===== config.mk =====
export PLATFORM = ihp-sg13g2
export DESIGN_NAME = muldiv_unit
export DESIGN_NICKNAME = d
export VERILOG_FILES = /design/src/rtl/muldiv_unit.sv
export SDC_FILE = /design/constraint.sdc
export NUM_CORES = 1
export LEC_CHECK = 0
export ABC_AREA = 0
export BUFFER_PORTS_ARGS = -buffer_cell sg13g2_buf_4
export CAP_MARGIN = 5
export CORE_AREA = 20 20 293 296
export CTS_CLUSTER_SIZE = 8
export DETAILED_ROUTE_END_ITERATION = 16
export DIE_AREA = 0 0 313 316
export PLACE_DENSITY = 0.53
export SYNTH_ARGS = -nofsm -noshare
export SYNTH_HDL_FRONTEND = slang
export SYNTH_SLANG_ARGS = --single-unit

===== constraint.sdc =====
create_clock -name clk -period 6.2 [get_ports clk]
set_clock_uncertainty 0.2 [all_clocks]
set_input_delay 0.31 -clock clk [delete_from_list [all_inputs] [get_ports clk]]
set_output_delay 0.31 -clock clk [all_outputs]
set_load 0.03 [all_outputs]

===== src/rtl/muldiv_unit.sv =====
// muldiv_unit: iterative 32-bit unsigned multiply / divide unit.
// MUL/MULHU use a shift-add multiplier and DIVU/REMU use a restoring divider.
// Both share one 64-bit {hi, lo} working register, and each op takes 32 steps.
// When the op finishes, its result goes out on a one-cycle register-file write port.
module muldiv_unit (
    input  logic        clk,
    input  logic        rst,
    input  logic        start,
    input  logic [1:0]  op,
    input  logic [31:0] rs1_val,
    input  logic [31:0] rs2_val,
    input  logic [4:0]  dest_addr,
    output logic        busy,
    output logic        reg_write,
    output logic [4:0]  rd_addr,
    output logic [31:0] rd_data
);

    typedef enum logic [1:0] {S_IDLE, S_BUSY, S_DONE} state_t;

    state_t      r_state, w_state_nxt;
    logic [5:0]  r_cnt;
    logic [1:0]  r_op;
    logic [31:0] r_a, r_b;
    logic [4:0]  r_dest;
    logic [31:0] r_hi, r_lo;
    logic        r_reg_write;
    logic [4:0]  r_rd_addr;
    logic [31:0] r_rd_data;

    logic        w_last;
    logic [32:0] w_madd;
    logic [31:0] w_mul_hi, w_mul_lo;
    logic [32:0] w_rem_sh;
    logic        w_dok;
    logic [31:0] w_dsub;
    logic [31:0] w_div_hi, w_div_lo;
    logic [31:0] w_hi_nxt, w_lo_nxt;
    logic [31:0] w_result;

    // The counter is cleared on accept, so a value of 31 marks the edge that completes step 32.
    assign w_last = (r_cnt == 6'd31);

    // Multiply step: {hi, lo} starts as {0, B}.
    // Add A into hi when lo[0] is set, then shift the 65-bit {carry, hi, lo} right by one.
    assign w_madd   = {1'b0, r_hi} + (r_lo[0] ? {1'b0, r_a} : 33'd0);
    assign w_mul_hi = w_madd[32:1];
    assign w_mul_lo = {w_madd[0], r_lo[31:1]};

    // Divide step: hi holds the partial remainder and lo shifts the dividend out / the quotient in.
    // When the divisor is zero the trial subtract always succeeds.
    // The quotient then fills with ones and the remainder ends up equal to the dividend.
    // The difference is below 2^32 whenever it is kept, so 32-bit wrap arithmetic is exact.
    assign w_rem_sh = {r_hi, r_lo[31]};
    assign w_dok    = (w_rem_sh >= {1'b0, r_b});
    assign w_dsub   = w_rem_sh[31:0] - r_b;
    assign w_div_hi = w_dok ? w_dsub : w_rem_sh[31:0];
    assign w_div_lo = {r_lo[30:0], w_dok};

    assign w_hi_nxt = r_op[1] ? w_div_hi : w_mul_hi;
    assign w_lo_nxt = r_op[1] ? w_div_lo : w_mul_lo;
    // MULHU and REMU take the high half, while MUL and DIVU take the low half.
    assign w_result = r_op[0] ? w_hi_nxt : w_lo_nxt;

    // State register.
    always_ff @(posedge clk) begin
        if (rst) r_state <= S_IDLE;
        else     r_state <= w_state_nxt;
    end

    // Next-state logic: accept only in IDLE, leave BUSY after 32 steps, DONE lasts one cycle.
    always_comb begin
        w_state_nxt = r_state;
        case (r_state)
            S_IDLE:  if (start) w_state_nxt = S_BUSY;
            S_BUSY:  if (w_last) w_state_nxt = S_DONE;
            S_DONE:  w_state_nxt = S_IDLE;
            default: w_state_nxt = S_IDLE;
        endcase
    end

    // Operand latch, iteration datapath and registered write port.
    // The write-port registers clear on every edge except the one that enters DONE.
    always_ff @(posedge clk) begin
        if (rst) begin
            r_cnt       <= '0;
            r_op        <= '0;
            r_a         <= '0;
            r_b         <= '0;
            r_dest      <= '0;
            r_hi        <= '0;
            r_lo        <= '0;
            r_reg_write <= 1'b0;
            r_rd_addr   <= '0;
            r_rd_data   <= '0;
        end else begin
            r_reg_write <= 1'b0;
            r_rd_addr   <= '0;
            r_rd_data   <= '0;
            case (r_state)
                S_IDLE: begin
                    if (start) begin
                        r_op   <= op;
                        r_a    <= rs1_val;
                        r_b    <= rs2_val;
                        r_dest <= dest_addr;
                        r_cnt  <= '0;
                        r_hi   <= '0;
                        r_lo   <= op[1] ? rs1_val : rs2_val;
                    end
                end
                S_BUSY: begin
                    r_hi  <= w_hi_nxt;
                    r_lo  <= w_lo_nxt;
                    r_cnt <= r_cnt + 6'd1;
                    if (w_last) begin
                        r_reg_write <= (r_dest != 5'd0);
                        r_rd_addr   <= r_dest;
                        r_rd_data   <= w_result;
                    end
                end
                default: ;
            endcase
        end
    end

    assign busy      = (r_state != S_IDLE);
    assign reg_write = r_reg_write;
    assign rd_addr   = r_rd_addr;
    assign rd_data   = r_rd_data;

endmodule


==> summary.txt <==
Min path
  • Worst Hold Launch: r_dest[3]
  • Worst min path class: reg -> reg
  • Worst Hold Endpoint: rd_addr[3]
  • Hold Path Depth: 1

Clocking
  • Clk Tree Root Cell: buf_8
  • CTS tree: built
  • Post-CTS setup buffer count: 0
  • CTS-repair resized insts: 0
  • Clock buffer count from CTS: a little under 50
  • Worst-path clk slew: roughly 0.04 ns
  • Clk sink count: 181
  • H-tree levels: 5
  • Skew-Pair Late Insertion Delay: between 0.3 and 0.4 ns
  • Worst-case clock buffer depth: 3

Worst setup path
  • CP Data Required Time: approximately 6.3 ns
  • Cell class contributing the biggest share of worst-path delay: compound AO/OA/AOI/OAI gates
  • FF-to-FF End: rd_data[11]
  • Worst-case reg-to-reg path depth: 16
  • Cell chain of the critical path: buf_1 -> nand2b_1 -> nand4_1 -> o21ai_1 -> or2_2 -> a221oi_1 -> a221oi_1 -> a221oi_1 -> o21ai_1 -> a21oi_1 -> buf_1 -> buf_1 -> nor2_1 -> xor2_1 -> mux4_1 -> and2_1
  • Max stage delay on crit path: around 0.36 ns
  • CP Depth: 16
  • CP max FO: 8
  • Critical path class: reg -> reg
  • Worst EP arrival: 3.47 ns
  • Slowest-stage cell, CP: a221oi_1
  • Crit Reg-Reg Startpoint: r_hi[14]
  • CP Launch Type: flop
  • Buf/Inv on CP: 3
  • Reg2reg setup slack: around 2.8 ns
  • Crit end category: flop

Logic synthesis
  • Share of the synthesized area in the top cell type: between 30% and 40%
  • Mean Syn Cell Area: about 13 um^2
  • Mapped Area: 25,800 um^2
  • Seq/Total Area, Yosys: between 30% and 40%
  • Main area contributors after synthesis: dfrbpq_1 (34%), nand2_1 (8.7%), a21oi_1 (7.3%), o21ai_1 (5.6%), xnor2_1 (5.5%)
  • Synthesis-stage register bit count: approximately 180
  • Unique masters post-synth: between 40 and 50
  • Synthesis Warnings: 1
  • Post-synthesis cell count: approximately 1.9k
  • Top FF cell, synth: dfrbpq_1
  • Dominant cell type by area after synthesis: dfrbpq_1

Drt
  • Detailed Route WL: 66,500 um
  • # DRC: 0
  • Drt first pass iters: 5
  • Wire per inst: 29.1 um
  • Vias per cell: 6.10
  • Initial DRC Count: approximately 950
  • Routed Antenna Nets: 0
  • Total number of vias: 13.9k

Cells and area
  • Ant diodes: 0
  • Nets@finish: about 2.4k
  • Fill count: between 4k and 5k
  • Area of the multi-input gates: 14,200 um^2
  • Share of post-route cells with drive strength above 1: about 7.5%
  • Area grow syn2layout: 17.5%
  • Register Area: a little under 9000 um^2
  • Layout Cells excl Fill: between 2k and 2.5k

Outcome
  • Status: complete, but fails checks
  • Failing checks: max-fanout violations

STA
  • Final TNS setup: 0 ns
  • Slew @ Worst Pin: between 0.4 and 0.5 ns
  • Min Tclk post-route: between 3 and 4 ns
  • Fin crit share: 54.8%
  • Hold Vio Cnt, Final: 0
  • Fmax: between 200 and 300 MHz
  • Final setup vio count: 0
  • RSZ-0062 raised after global routing: no
  • Max-fanout violation count: 1
  • Fin. max-slew vios: 0
  • Relative slew slack: between 80% and 90%

Placement
  • Final GP Congestion: 0.510
  • Placed Cells: 2,154
  • DP Wirelength: ~53,000 um
  • IO buf count: approximately 110

Power and ir drop
  • Worst IR drop on VDD: 1.86 mV
  • Lkg Pwr: 2880 nW
  • Pwr/cell area: 109 nW/um^2

Global routing
  • Grt total ovfl: 0
  • Total GRT Usage: under 10%
  • Initial antenna violation count: 0
  • Vias in the first global route: ~14k
  • First-pass GRT wire length: about 100,000 um
  • Largest net degree at the start of global routing: 17

Floorplanning
  • Core Footprint: around 74,000 um^2
  • Initial Util: 34.8%
  • Die H: roughly 320 um
  • Die ar.: between 90,000 and 100,000 um^2
  • DIE WIDTH: 313 um
  • Top Ports: around 110
  • Tapcells: 0
  • Std cell rows: 72

Run
  • Max-cap violations: 0
## state kept, by name, summed over array words and instances (netlist names)
name	flops
r_a	32
r_lo	32
r_b	32
rd_addr	5
rd_data	32
r_hi	32
r_state	2
r_cnt	6
r_op	2
reg_write	1
r_dest	5
## power by group
part	switching (mW)	internal (mW)
Sequential	0.0449	1.64
Combinational	0.246	0.187
Clock	0.412	0.773
Total	0.703	2.60
## synthesized netlist by cell type (5+ instances only)
| cell type | count |
|---|---|
| or3_1 | 6 |
| xnor2_1 | 98 |
| nor2_1 | 147 |
| a22oi_1 | 58 |
| nand2_1 | 311 |
| nand3b_1 | 10 |
| and3_1 | 11 |
| buf_4 | 11 |
| nand2b_1 | 48 |
| and2_1 | 55 |
| nand3_1 | 61 |
| buf_8 | 13 |
| o21ai_1 | 159 |
| mux4_1 | 5 |
| buf_16 | 8 |
| buf_2 | 33 |
| nor2b_1 | 37 |
| nand4_1 | 11 |
| a21o_1 | 36 |
| buf_1 | 165 |
| dfrbpq_1 | 181 |
| inv_1 | 66 |
| mux2_1 | 53 |
| xor2_1 | 28 |
| nor3_1 | 37 |
| nor4_1 | 13 |
| a21oi_1 | 207 |
| a221oi_1 | 24 |
| or2_1 | 22 |
## layer usage
| metal | global-route usage [%] | wire [um] |
|---|---|---|
| Metal2 | 21.8 | 34500 |
| Metal3 | 14.2 | 29700 |
| Metal4 | 0.0305 | 2220 |
| Metal5 | 0 | 0 |
## worst max-delay path by stage
stage / startpoint / slack (ns) / end
floorplan: r_b[17] / 3.80 / rd_data[10]
global placement: r_lo[0] / 2.94 / rd_data[28]
detailed placement: r_hi[14] / 2.87 / rd_data[19]
CTS: r_hi[1] / 2.84 / rd_data[11]
global route: r_hi[14] / 2.49 / rd_data[19]
finish: r_hi[14] / 2.80 / rd_data[11]
## through the flow
| step | power, mW | util (%) | hold slack (ns) | area, um^2 | setup slack [ns] |
|---|---|---|---|---|---|
| after detailed placement | 2.10 | 37.2 | 0.0781 | 27600 | 2.87 |
| final | 3.30 | 40.9 | 0.0892 | 30300 | 2.80 |
| after floorplan | 1.99 | - | 0.0642 | 27100 | 3.80 |
| after global placement | 2.09 | 37.2 | 0.0788 | 27600 | 2.94 |
| after global routing | 3.43 | 40.9 | 0.0861 | 30300 | 2.49 |
| after CTS | 3.32 | 40.9 | 0.0306 | 30300 | 2.84 |
## layout make-up
class / count / share of cell area (%)
clock inverter: 11 / 0.197
multi-input combinational: 1451 / 46.9
inverter: 69 / 1.36
sequential: 181 / 29.2
timing repair buffer: 344 / 13.1
clock buffer: 49 / 4.96
tie: 181 / 4.33
## cell families after synthesis
| group | count (synthesis) | share of synthesized area [%] |
|---|---|---|
| AND/OR/NAND/NOR | 782 | 25.0 |
| AO/OA/AOI/OAI | 485 | 18.5 |
| XOR/XNOR | 126 | 7.08 |
| buffers and inverters | 299 | 10.6 |
| flip-flops | 181 | 34.3 |
| multiplexers | 58 | 4.46 |
| other | 1 | 0.0281 |
## cells in the final DEF, fill, tap and decap left out, drive strengths merged, types with 4 or more instances in the layout
master,netlist,final
a21o,36,36
a21oi,208,208
a221oi,24,24
a22oi,58,58
and2,55,55
and3,11,11
and4,4,4
buf,230,321
dfrbpq,181,181
dlygate4sd3,0,72
inv,69,80
mux2,53,53
mux4,5,5
nand2,311,311
nand2b,49,49
nand3,61,61
nand3b,10,10
nand4,11,11
nor2,149,149
nor2b,39,39
nor3,37,37
nor4,13,13
o21ai,159,159
or2,23,23
or3,6,6
tiehi,1,181
xnor2,98,98
xor2,28,28
## what timing repair did
item                       4_1_cts  5_1_grt
setup endpoints to repair        0        0
hold buffers                    72        0
hold endpoints to repair        75        0
Note: power is estimated with default switching activity, not from simulation.
